--- src/rtl/axil_trk_pkg.sv ---
// Shared types and constants for the AXI4-Lite transaction tracker.
// Holds FSM states, violation bit indices and counter widths.
package axil_trk_pkg;

   typedef enum logic [1:0] {
      ST_IDLE   = 2'd0,
      ST_ACTIVE = 2'd1,
      ST_HUNG   = 2'd2
   } trk_state_e;

   localparam int CNT_W   = 32;
   localparam int ERR_W   = 16;
   localparam int OUTST_W = 4;
   localparam int WD_W    = 16;
   localparam int VIOL_W  = 7;

   localparam int V_AW_DROP = 0;
   localparam int V_W_DROP  = 1;
   localparam int V_AR_DROP = 2;
   localparam int V_ORPH_B  = 3;
   localparam int V_ORPH_R  = 4;
   localparam int V_WR_OVF  = 5;
   localparam int V_RD_OVF  = 6;

endpackage

--- src/rtl/axil_trk_port.sv ---
// Per-link passive monitor: outstanding depth, counters,
// protocol violation flags and a watchdog FSM.
module axil_trk_port
   import axil_trk_pkg::*;
#(
   parameter int MAX_OUTSTANDING = 4,
   parameter int TIMEOUT_CYC     = 1024
) (
   input  logic               clk,
   input  logic               rst,
   input  logic               clear,
   input  logic               awvalid,
   input  logic               awready,
   input  logic               wvalid,
   input  logic               wready,
   input  logic               bvalid,
   input  logic               bready,
   input  logic [1:0]         bresp,
   input  logic               arvalid,
   input  logic               arready,
   input  logic               rvalid,
   input  logic               rready,
   input  logic [1:0]         rresp,
   output logic [CNT_W-1:0]   wr_cnt,
   output logic [CNT_W-1:0]   rd_cnt,
   output logic [ERR_W-1:0]   err_cnt,
   output logic [OUTST_W-1:0] wr_outst,
   output logic [OUTST_W-1:0] rd_outst,
   output logic [VIOL_W-1:0]  viol,
   output logic               timeout,
   output logic [1:0]         state
);

   localparam logic [OUTST_W-1:0] MAX_O   = OUTST_W'(MAX_OUTSTANDING);
   localparam logic [WD_W-1:0]    WD_LAST = WD_W'(TIMEOUT_CYC - 1);

   logic aw_hs, b_hs, ar_hs, r_hs, resp_hs;
   logic aw_pend_q, w_pend_q, ar_pend_q;
   logic [OUTST_W-1:0] wr_outst_q, wr_outst_d;
   logic [OUTST_W-1:0] rd_outst_q, rd_outst_d;
   logic [CNT_W-1:0]   wr_cnt_q, rd_cnt_q;
   logic [ERR_W-1:0]   err_q, err_d;
   logic [ERR_W:0]     err_sum;
   logic [1:0]         err_inc;
   logic [VIOL_W-1:0]  viol_q, viol_ev;
   logic [WD_W-1:0]    wdog_q;
   logic               timeout_q;
   logic               busy_d;
   trk_state_e         state_q;

   assign aw_hs   = awvalid & awready;
   assign b_hs    = bvalid & bready;
   assign ar_hs   = arvalid & arready;
   assign r_hs    = rvalid & rready;
   assign resp_hs = b_hs | r_hs;

   // Next outstanding depths and this cycle's violation events
   always_comb begin
      wr_outst_d = wr_outst_q;
      rd_outst_d = rd_outst_q;
      viol_ev    = '0;
      if (aw_hs && !b_hs) begin
         if (wr_outst_q == MAX_O) viol_ev[V_WR_OVF] = 1'b1;
         else wr_outst_d = wr_outst_q + OUTST_W'(1);
      end else if (b_hs && !aw_hs) begin
         if (wr_outst_q == '0) viol_ev[V_ORPH_B] = 1'b1;
         else wr_outst_d = wr_outst_q - OUTST_W'(1);
      end
      if (ar_hs && !r_hs) begin
         if (rd_outst_q == MAX_O) viol_ev[V_RD_OVF] = 1'b1;
         else rd_outst_d = rd_outst_q + OUTST_W'(1);
      end else if (r_hs && !ar_hs) begin
         if (rd_outst_q == '0) viol_ev[V_ORPH_R] = 1'b1;
         else rd_outst_d = rd_outst_q - OUTST_W'(1);
      end
      viol_ev[V_AW_DROP] = aw_pend_q & ~awvalid;
      viol_ev[V_W_DROP]  = w_pend_q & ~wvalid;
      viol_ev[V_AR_DROP] = ar_pend_q & ~arvalid;
   end

   // Saturating error accumulation, up to two errors per cycle
   always_comb begin
      err_inc = {1'b0, b_hs && (bresp != 2'b00)}
              + {1'b0, r_hs && (rresp != 2'b00)};
      err_sum = {1'b0, err_q} + (ERR_W+1)'(err_inc);
      err_d   = err_sum[ERR_W] ? '1 : err_sum[ERR_W-1:0];
   end

   assign busy_d = (wr_outst_d != '0) || (rd_outst_d != '0);

   // Counters, depths, sticky flags and valid-stall history
   always_ff @(posedge clk) begin
      if (rst) begin
         aw_pend_q  <= 1'b0;
         w_pend_q   <= 1'b0;
         ar_pend_q  <= 1'b0;
         wr_outst_q <= '0;
         rd_outst_q <= '0;
         wr_cnt_q   <= '0;
         rd_cnt_q   <= '0;
         err_q      <= '0;
         viol_q     <= '0;
      end else begin
         aw_pend_q <= awvalid & ~awready;
         w_pend_q  <= wvalid & ~wready;
         ar_pend_q <= arvalid & ~arready;
         if (clear) begin
            wr_cnt_q <= '0;
            rd_cnt_q <= '0;
            err_q    <= '0;
            viol_q   <= '0;
         end else begin
            wr_outst_q <= wr_outst_d;
            rd_outst_q <= rd_outst_d;
            if (b_hs && wr_cnt_q != '1) wr_cnt_q <= wr_cnt_q + CNT_W'(1);
            if (r_hs && rd_cnt_q != '1) rd_cnt_q <= rd_cnt_q + CNT_W'(1);
            err_q  <= err_d;
            viol_q <= viol_q | viol_ev;
         end
      end
   end

   // Link state FSM with watchdog and sticky timeout
   always_ff @(posedge clk) begin
      if (rst) begin
         state_q   <= ST_IDLE;
         wdog_q    <= '0;
         timeout_q <= 1'b0;
      end else if (clear) begin
         wdog_q    <= '0;
         timeout_q <= 1'b0;
      end else begin
         unique case (state_q)
            ST_IDLE: begin
               wdog_q <= '0;
               if (busy_d) state_q <= ST_ACTIVE;
            end
            ST_ACTIVE: begin
               if (resp_hs) begin
                  wdog_q <= '0;
                  if (!busy_d) state_q <= ST_IDLE;
               end else if (wdog_q == WD_LAST) begin
                  wdog_q    <= '0;
                  timeout_q <= 1'b1;
                  state_q   <= ST_HUNG;
               end else begin
                  wdog_q <= wdog_q + WD_W'(1);
               end
            end
            ST_HUNG: begin
               wdog_q <= '0;
               if (resp_hs) state_q <= busy_d ? ST_ACTIVE : ST_IDLE;
            end
            default: begin
               wdog_q  <= '0;
               state_q <= ST_IDLE;
            end
         endcase
      end
   end

   assign wr_cnt   = wr_cnt_q;
   assign rd_cnt   = rd_cnt_q;
   assign err_cnt  = err_q;
   assign wr_outst = wr_outst_q;
   assign rd_outst = rd_outst_q;
   assign viol     = viol_q;
   assign timeout  = timeout_q;
   assign state    = state_q;

endmodule

--- src/rtl/axil_txn_tracker.sv ---
// Multi-link AXI4-Lite transaction tracker: one passive
// per-port monitor per observed link, buses sliced by port.
module axil_txn_tracker
   import axil_trk_pkg::*;
#(
   parameter int NUM_PORTS       = 2,
   parameter int MAX_OUTSTANDING = 4,
   parameter int TIMEOUT_CYC     = 1024
) (
   input  logic                         clk,
   input  logic                         rst,
   input  logic                         clear,
   input  logic [NUM_PORTS-1:0]         awvalid,
   input  logic [NUM_PORTS-1:0]         awready,
   input  logic [NUM_PORTS-1:0]         wvalid,
   input  logic [NUM_PORTS-1:0]         wready,
   input  logic [NUM_PORTS-1:0]         bvalid,
   input  logic [NUM_PORTS-1:0]         bready,
   input  logic [NUM_PORTS-1:0]         arvalid,
   input  logic [NUM_PORTS-1:0]         arready,
   input  logic [NUM_PORTS-1:0]         rvalid,
   input  logic [NUM_PORTS-1:0]         rready,
   input  logic [2*NUM_PORTS-1:0]       bresp,
   input  logic [2*NUM_PORTS-1:0]       rresp,
   output logic [CNT_W*NUM_PORTS-1:0]   wr_cnt,
   output logic [CNT_W*NUM_PORTS-1:0]   rd_cnt,
   output logic [ERR_W*NUM_PORTS-1:0]   err_cnt,
   output logic [OUTST_W*NUM_PORTS-1:0] wr_outst,
   output logic [OUTST_W*NUM_PORTS-1:0] rd_outst,
   output logic [VIOL_W*NUM_PORTS-1:0]  viol,
   output logic [NUM_PORTS-1:0]         timeout,
   output logic [2*NUM_PORTS-1:0]       state
);

   for (genvar p = 0; p < NUM_PORTS; p++) begin : g_port
      axil_trk_port #(
         .MAX_OUTSTANDING(MAX_OUTSTANDING),
         .TIMEOUT_CYC    (TIMEOUT_CYC)
      ) u_port (
         .clk     (clk),
         .rst     (rst),
         .clear   (clear),
         .awvalid (awvalid[p]),
         .awready (awready[p]),
         .wvalid  (wvalid[p]),
         .wready  (wready[p]),
         .bvalid  (bvalid[p]),
         .bready  (bready[p]),
         .bresp   (bresp[2*p +: 2]),
         .arvalid (arvalid[p]),
         .arready (arready[p]),
         .rvalid  (rvalid[p]),
         .rready  (rready[p]),
         .rresp   (rresp[2*p +: 2]),
         .wr_cnt  (wr_cnt[CNT_W*p +: CNT_W]),
         .rd_cnt  (rd_cnt[CNT_W*p +: CNT_W]),
         .err_cnt (err_cnt[ERR_W*p +: ERR_W]),
         .wr_outst(wr_outst[OUTST_W*p +: OUTST_W]),
         .rd_outst(rd_outst[OUTST_W*p +: OUTST_W]),
         .viol    (viol[VIOL_W*p +: VIOL_W]),
         .timeout (timeout[p]),
         .state   (state[2*p +: 2])
      );
   end

endmodule

--- config.mk ---
export PLATFORM = ihp-sg13g2
export DESIGN_NAME = axil_txn_tracker
export DESIGN_NICKNAME = d
export VERILOG_FILES = /design/src/rtl/axil_trk_pkg.sv /design/src/rtl/axil_trk_port.sv /design/src/rtl/axil_txn_tracker.sv
export SDC_FILE = /design/constraint.sdc
export NUM_CORES = 1
export LEC_CHECK = 0
export ABC_AREA = 1
export CAP_MARGIN = 30
export CORE_ASPECT_RATIO = 0.75
export CORE_MARGIN = 22
export CORE_UTILIZATION = 55
export DETAILED_ROUTE_END_ITERATION = 10
export DONT_BUFFER_PORTS = 1
export PLACE_DENSITY = 0.75
export SLEW_MARGIN = 10
export SYNTH_ARGS = -nofsm -noshare
export SYNTH_HDL_FRONTEND = slang
export SYNTH_HIERARCHICAL = 1
export SYNTH_SLANG_ARGS = --single-unit
--- constraint.sdc ---
create_clock -name clk -period 2.93 [get_ports clk]
set_input_delay 0.293 -clock clk [delete_from_list [all_inputs] [get_ports clk]]
set_output_delay 0.293 -clock clk [all_outputs]
set_load 0.01 [all_outputs]
---- Yosys cells after proc, flatten, opt, wreduce, memory -nomap -nowiden ----
Index checks and enable logic that the tools add are counted.
Widths: inputs -> output; s select.
storage, ports and cells
  bits in registers ....................... 234
  memory bits (read-only) ................. 0
  output and inout bits ................... 196
  memory bits (writable) .................. 0
  bits in latches ......................... 0
  input port bits ......................... 31
  memories ................................ 0
cells by class
  mux-type cells .......................... 52
  add/sub/neg operators ................... 18
  shift-type cells ........................ 0
  magnitude comparators ................... 0
  $mul .................................... 0
  div/mod/pow operators ................... 0
  equal/unequal tests ..................... 22
  reduce and logical (&&, ||, !) cells .... 47
  bitwise gates (word level) .............. 41
operators by type and width
  cell                   number
  $add 32x1->32 const B  4
  $ne 32x32->1 const B   4
  $mux 4                 16
  $add 16x2->17          2
  $add 16x1->16 const B  2
  $eq 16x10->1 const B   2
  $mux 16                2
  $mux 1                 22
  $and 1x1->1            20
  $mux 2                 10
  $not 1->1              17
  $add 4x1->4 const B    4
  $eq 4x3->1 const B     4
  $logic_and 1x1->1      16
  $logic_not 4->1        4
  $reduce_bool 4->1      4
  $sub 4x1->4 const B    4
  $or 7x7->7             2
  $pmux 2 s3             2
  $reduce_and 5->1       2
  $reduce_or 5->1        2
  $logic_not 1->1        8
  $ne 2x1->1 const B     4
  $reduce_bool 2->1      4
  other kinds (10)       19

---- Longest topological paths before layout ----
Gate-level depths: netlist (run 1).
  depth in word-level cells ............... 10
  depth in mapped cells ................... 26
  gate-level depth less buffers ........... 26

---- By module ----
The synthesis (run 1) kept the hierarchy.
modules (own cells, without submodules)
  module                            area each (µm²)  times used  cells each
  axil_trk_port (g_port[1].u_port)  11470.5          1           761
  axil_trk_port (g_port[0].u_port)  11123.9          1           761

---- Least setup slack after synthesis (run 1) ----
No wires, ideal clock.
  path kind ............................... in2reg
  start ................................... in bready[0]
  end ..................................... reg g_port[0].u_port.err_q[10]
  stages on the path ...................... 23
  setup slack ............................. 0.486 ns
  arrival ................................. 2.318 ns
  data required time ...................... 2.804 ns
  buffers on the path ..................... 1
  path through ............................ nand2_2 > nor2_1 > xor2_1 > inv_1 > o21ai_1 > nand2_1 > nor2_1 > nand2_1 > nor2_1 > nand2_1 > nor2_1 > inv_1 > nor2_1 > and2_1 > nand2_1 > nor2b_1 > nand2_1 > nor2_1 > nand2_1 > nor2_1 > nand2_2 > buf_2 > a21oi_1
on the way
  longest elaborated chain between the ends .. 5
ends and longest elaborated chain
  what                  line                    source
  from (decl)           axil_txn_tracker.sv:18  input logic [NUM_PORTS-1:0] bready,
  $and 1x1->1           axil_trk_port.sv:52     assign b_hs = bvalid & bready;
  $logic_and 1x1->1     axil_trk_port.sv:83     err_inc = {1'b0, b_hs && (bresp != 2'b00)}
  $add 1x1->2           axil_trk_port.sv:84     + {1'b0, r_hs && (rresp != 2'b00)};
  $add 16x2->17         axil_trk_port.sv:85     err_sum = {1'b0, err_q} + (ERR_W+1)'(err_inc);
  $mux 16               axil_trk_port.sv:86     err_d = err_sum[ERR_W] ? '1 : err_sum[ERR_W-1:0];
  to (signal assigned)  axil_trk_port.sv:117    err_q <= err_d;
  to (decl)             axil_trk_port.sv:42     logic [ERR_W-1:0] err_q, err_d;
No other way between the ends.
A chain may end at the register's enable or synchronous reset.

---- Worst setup path after layout (run 1) ----
  start ................................... reg g_port[1].u_port.rd_cnt_q[0]
  end ..................................... reg g_port[1].u_port.rd_cnt_q[3]
on the way
  longest elaborated chain between the ends .. 2
  elaborated cells between the ends (all ways) .. 3
  classes of those cells .................. 1 x add/sub; 1 x eq/ne; 1 x reduce/logical
ends and longest elaborated chain
  what                                                                   line                  source
  from (decl)                                                            axil_trk_port.sv:41   logic [CNT_W-1:0] wr_cnt_q, rd_cnt_q;
  from (signal assigned)                                                 axil_trk_port.sv:116  if (r_hs && rd_cnt_q != '1) rd_cnt_q <= rd_cnt_q + CNT_W'(1);
  parallel branches: the longest is 2 deep, another holds $add 32x1->32  --
Several ways; the timed one is not identified.

==> qor.yml, run 1 <==
sta:
  tightest_slew_ns: 0.311
  finalHoldViolCount: 0
  fin_crit_ns: 2.71
  max_freq_ghz: 0.369
  fin_skew_ns: 0.0104
  report.final.slew_viol_count: 0
  slew_headroom_pct: 87.6
  fin_ws_ns: 0.217
  setup_viol: 0
  fanout_violations: 0
  min_period_over_period_pct: 92.6
critical_path:
  crit_start: "g_port[1].u_port/rd_cnt[0]"
  cp.required_ns: 3.09
  start_kind: "flip-flop"
  setup.worst_path.class: "reg2reg"
  cp-end-kind: "flip-flop"
  rrSetupSlack_ns: 0.22
  r2r_start: "g_port[1].u_port/rd_cnt[0]"
  crit_arrival_ns: 2.87
  crit_fanout: 8
die:
  die_area_um2: 61000
  die_h_um: 220
  nWellTaps: 0
  core-area_um2: 40600
  num_rows: 46
  ios: 227
  die_width_um: 278
  initial_core_util_pct: 55.6
global_route:
  grt_pass1_wl_mm: 67.9
  grt.total_usage_pct: 9.28
  antenna_found_initial: 0
  grt.overflow.total: 0
  grt_max_degree: 12
  grt_pass1_vias: 10122
pwr:
  power_density_nw_per_um2: 287
  leakage_uw: 1.01
  peakVddDrop_uv: 17100
layout:
  fill_cells: 2074
  final_area_um2: 26200
  seq_area_um2: 11500
  multi_input_area_um2: 9500
  nets: 1875
  n_antenna_cell: 0
  final_common_cell: "tiehi"
  area_delta_synth_final_pct: 16.0
  final_cell_mix: "tiehi (234), dfrbpq_1 (233), nand2_1 (214)"
  drive_above_1_share_pct: 5.96
yosys:
  synth-simple-area-share_pct: 27.1
  yosysWarnings: 5
  synth_comb_area_leader: "simple AND/OR/NAND/NOR gates"
  postSynthRegisterBits: 234
  synthDistinctLibCells: 32
  synthCells: 1522
  synth_compound_area_share_pct: 8.83
  ys_seq_area_share_pct: 50.7
  synthMuxAreaShare_pct: 0
  synth_xor_area_share_pct: 5.97
  avgSynthCellArea_um2: 14.8
  syn-cell-area_um2: 22600
drt:
  drc: 0
  post_drt_wl_per_cell_um: 23.7
  routed_wl_mm: 43.8
  ant_nets: 0
  first_iter_violations: 508
  avgViaCountPerCell: 5.58
  first_pass_iters: 5
  vias: 10298
hold_path:
  hold_class: "in2reg"
  worstHoldStart: "awready[0]"
clock_tree:
  cts_hold_buf: 0
  cts_made_buffers: 39
  cts.sinks: 234
  clock_latency_ns: 0.29
  cts.path.max_buffers: 3
  clkTransAtPathRegs_ns: 0.03
  cts_max_level: 3
  cts_tree: "done"
  clockRootBuffer: "buf_8"
place:
  port-buffer-count: 0
  pre_cts_slack_ns: 0.0769
  place_area_um2: 24400
  gp_congestion: 0.534
  dp_hpwl_mm: 34.7
run_status:
  status: "finished, final reports clean"
job:
  max_cap_viol_count: 0
## power by group
group	switching, µW	internal, µW
clock	950	1860
combinational	192	83.7
sequential	51.5	4390
total	1190	6330
## sequential cells by signal, indices dropped and copies added (netlist names)
name / flops
g_port.u_port/ar_pend_q: 2
g_port.u_port/aw_pend_q: 2
g_port.u_port/err_cnt: 32
g_port.u_port/rd_cnt: 64
g_port.u_port/rd_outst: 8
g_port.u_port/state: 4
g_port.u_port/timeout: 2
g_port.u_port/viol: 14
g_port.u_port/w_pend_q: 2
g_port.u_port/wdog_q: 32
g_port.u_port/wr_cnt: 64
g_port.u_port/wr_outst: 8
## timing repair
| item | 4_1_cts | 5_1_grt |
|---|---|---|
| endpoints found under the setup margin | 0 | 82 |
| resized for setup | 0 | 5 |
| setup buffers | 0 | 14 |
## cell usage after synthesis
master    count  area (µm²)
a21o_1        1        12.7
buf_4         4        58.1
nand2_2      27         294
nand3b_1      2        25.4
nor4_1        5        54.4
nor2_2        8        87.1
a221oi_1      1        14.5
a21oi_1     161        1460
and2_1       17         154
nor2b_1      39         354
nand2b_1     11        99.8
nor2b_2       3        38.1
buf_16        2        90.7
buf_1        35         254
buf_8         3        70.8
o21ai_1      46         417
tiehi         2        14.5
inv_1       197        1070
a21oi_2       1        14.5
dfrbpq_1    234       11500
nor2_1      173        1260
a22oi_1       7        75.9
nand2_1     215        1560
nand4_1      25         272
inv_4         1        10.9
xnor2_1      79        1150
xor2_1       14         203
and3_1        2        25.4
nor3_2       16         261
nor3_1       89         807
nand3_1      93         844
buf_2         9        81.6
## path summary, 6_finish.rpt
path,to,cells past startpoint
hold / removal,g_port[0].u_port/aw_pend_q,1
setup reg to reg,g_port[1].u_port/rd_cnt[3],21
setup / recovery,g_port[1].u_port/rd_cnt[3],21
hold reg to reg,g_port[1].u_port/wdog_q[0],1
## worst max-delay path, cell delays in order, from the launching register on
cell and delay (ns):
dfrbpq_1 0.25, nand2_2 0.09, nor3_2 0.11, nand3_1 0.19
nor2b_2 0.13, nand3_1 0.10, nor2b_1 0.10, nand3_1 0.17
nor2b_2 0.15, nand4_1 0.14, inv_1 0.09, nand4_1 0.11
buf_2 0.13, nor3_2 0.09, inv_1 0.07, nor2b_2 0.07
a21oi_2 0.10, inv_4 0.07, buf_1 0.15, nor3_1 0.11
xnor2_1 0.11, nor2_1 0.06
## metrics by stage
stage | power, µW | utilization, % | TNS (ns) | std cells | hold slack [ns]
final | 7520 | 64.5 | 0 | 1845 | 0.0590
after global placement | 4740 | 60.0 | 0 | 1789 | 0.256
after detailed placement | 4740 | 60.0 | 0 | 1789 | 0.261
after CTS | 7560 | 64.2 | 0 | 1831 | 0.0301
after global routing | 7730 | 64.5 | -0.142 | 1845 | 0.0120
after floorplan | 4670 | - | 0 | 1754 | 0.246
## final cells by class
| cell class | count | share of cell area (%) |
|---|---|---|
| repair buffers | 102 | 2.89 |
| flip-flops and latches | 234 | 43.7 |
| inverters | 198 | 4.13 |
| clock buffers | 42 | 6.52 |
| tie cells | 234 | 6.48 |
| multi-input cells | 1035 | 36.2 |
## logic make-up after synthesis
logic type	count (synthesis)
other cells	2
xor+xnor	93
flops	234
buf+inv	251
simple gates	725
compound gates	217
## layer usage
metal	global-route usage (%)	wire [µm]
Metal2	23.7	24200
Metal3	14.4	18700
Metal4	0.0781	848
Metal5	0	0
Note: power is estimated with default switching activity, not from simulation.
==> run 2, diff against run 1 <==
--- a/config.mk
+++ b/config.mk
@@ -12,7 +12,7 @@
 export CORE_UTILIZATION = 55
 export DETAILED_ROUTE_END_ITERATION = 10
 export DONT_BUFFER_PORTS = 1
-export PLACE_DENSITY = 0.75
+export PLACE_DENSITY_LB_ADDON = 0.3
 export SLEW_MARGIN = 10
 export SYNTH_ARGS = -nofsm -noshare
 export SYNTH_HDL_FRONTEND = slang
==> run 2 against run 1 <==
Net effect: worst setup slack lost 0.15 ns; largest cell class unchanged; global-route usage is essentially flat; highest routed layer unchanged; wire length grew 0.76%; sequential cell count is the same; critical endpoint is now g_port[1].u_port/rd_cnt[12]; critical path type unchanged; register-to-register slack lost 0.15 ns.
==> qor.yml, run 2 (synthesis results as in run 1) <==
sta:
  fin_crit_ns: 2.86
  tightest_slew_ns: 0.294
  fanout_violations: 0
  max_freq_ghz: 0.349
  finalHoldViolCount: 0
  slew_headroom_pct: 88.3
  min_period_over_period_pct: 97.7
  fin_skew_ns: 0.00791
  report.final.slew_viol_count: 0
  timing.hold.ws_ns: 0.0584
  setup_viol: 0
  setup_tns_ns: 0
drt:
  first_iter_violations: 456
  wl_metal2_mm: 24.1
  metal4WireLength_mm: 1.17
  post_drt_wl_per_cell_um: 23.6
  metal3_length_mm: 18.8
  ant_nets: 0
  routed_wl_mm: 44.1
  drc: 0
  vias: 10413
  first_pass_iters: 4
  avgViaCountPerCell: 5.58
critical_path:
  critical_path.endpoint: "g_port[1].u_port/rd_cnt[12]"
  setup.worst_path.class: "reg2reg"
  r2r_start: "g_port[1].u_port/rd_cnt[1]"
  crit_fanout: 3
  crit_top_cell: "buf_1"
  crit_start: "g_port[1].u_port/rd_cnt[1]"
  rrSetupSlack_ns: 0.07
  reg2reg_depth: 31
  start_kind: "flip-flop"
  crit_arrival_ns: 3.02
  cp.required_ns: 3.09
  cp-end-kind: "flip-flop"
  r2r_end: "g_port[1].u_port/rd_cnt[12]"
  max_stage_delay_ns: 0.24
  critical_path.slowest_cell: "dfrbpq_1"
layout:
  n_antenna_cell: 0
  drive_above_1_share_pct: 6.16
  final_cell_mix: "dfrbpq_1 (234), tiehi (234), nand2_1 (213)"
  nets: 1897
  area_delta_synth_final_pct: 16.8
  final_util_pct: 64.9
pwr:
  seq_power_share_pct: 59.0
  power.switching_uw: 1190
  pwr-share-clk_pct: 37.3
  comb_power_share_pct: 3.7
  power_density_nw_per_um2: 285
  peakVddDrop_uv: 13300
  netSwitchingFraction_pct: 15.9
  p_int_uw: 6330
  leakage_uw: 1.02
die:
  nWellTaps: 0
  core-area_um2: 40600
  die_h_um: 220
  ios: 227
  die_width_um: 278
  die_area_um2: 61000
  initial_core_util_pct: 55.6
  num_rows: 46
place:
  port-buffer-count: 0
  gp_congestion: 0.534
  dp_hpwl_mm: 34.5
global_route:
  antenna_found_initial: 0
  grt.overflow.total: 0
  grt_max_degree: 12
  grt_pass1_wl_mm: 68.4
  grt_pass1_vias: 10385
  grt.total_usage_pct: 9.31
clock_tree:
  clockRootBuffer: "buf_8"
  clock_latency_ns: 0.29
  cts_made_buffers: 39
  cts.path.max_buffers: 3
  clkTransAtPathRegs_ns: 0.03
  cts_hold_buf: 0
  cts_max_level: 3
  cts.sinks: 234
  cts_tree: "done"
job:
  max_cap_viol_count: 0
hold_path:
  hold_class: "in2reg"
  holdPathStages: 1
run_status:
  status: "finished, final reports clean"
==> run 2: worst min path at each step <==
stage	from	end	slack, ns
after floorplan	g_port[1].u_port/wdog_q[0]	g_port[1].u_port/wdog_q[0]	0.25
after global routing	arready[1]	g_port[1].u_port/ar_pend_q	0.02
after CTS	awready[0]	g_port[0].u_port/aw_pend_q	0.03
after detailed placement	g_port[1].u_port/wdog_q[0]	g_port[1].u_port/wdog_q[0]	0.26
final	awready[0]	g_port[0].u_port/aw_pend_q	0.06
after global placement	g_port[1].u_port/wdog_q[0]	g_port[1].u_port/wdog_q[0]	0.26
==> run 2: power by group through the flow <==
stage / Clock, µW / Sequential, µW / Combinational [µW]
after global routing: 2960 / 4440 / 319
after CTS: 2850 / 4440 / 271
final: 2810 / 4440 / 278
after floorplan: 0 / 4450 / 224
after global placement: 0 / 4470 / 260
after detailed placement: 0 / 4470 / 268
==> run 2: stage by stage <==
stage | cell area (µm²) | setup WS [ns] | std cells | power [µW]
2_1_floorplan | 24300 | 0.486 | 1754 | 4670
3_3_place_gp | 24300 | 0.212 | 1785 | 4730
5_1_grt | 26400 | -0.127 | 1867 | 7720
3_5_place_dp | 24400 | 0.0748 | 1786 | 4740
6_report | 26400 | 0.0685 | 1867 | 7520
4_1_cts | 26100 | 0.0669 | 1828 | 7560
==> run 2: repair_timing <==
| action | in CTS | in global routing |
|---|---|---|
| gates resized for setup | 0 | 8 |
| setup endpoints to repair | 0 | 109 |
| setup buffers | 0 | 39 |
==> run 2: critical path: cells and delay by family, from the launching register on <==
family | cells | cell delay, ns
buffers and inverters | 21 | 1.48
xor gates and xnor gates | 1 | 0.07
DFF | 1 | 0.24
AOI/OAI and AO/OA | 1 | 0.09
and+or+nand+nor | 8 | 0.85
==> run 2: cell type report <==
cell class | count | area [µm²]
Clock buffer | 42 | 1710
Fill cell | 1996 | 14200
Inverter | 198 | 1080
Multi-Input combinational cell | 1035 | 9510
Sequential cell | 234 | 11500
Tie cell | 234 | 1700
Timing Repair Buffer | 124 | 936
==> run 2: metal layers <==
| layer | global-route usage (%) | vias up | part of all wire (%) |
|---|---|---|---|
| Metal5 | 0 | - | 0 |
| Metal4 | 0.199 | 0 | 2.6 |
| Metal3 | 14.7 | 173 | 43 |
| Metal2 | 23.3 | 4695 | 55 |
| Metal1 | - | 5545 | - |
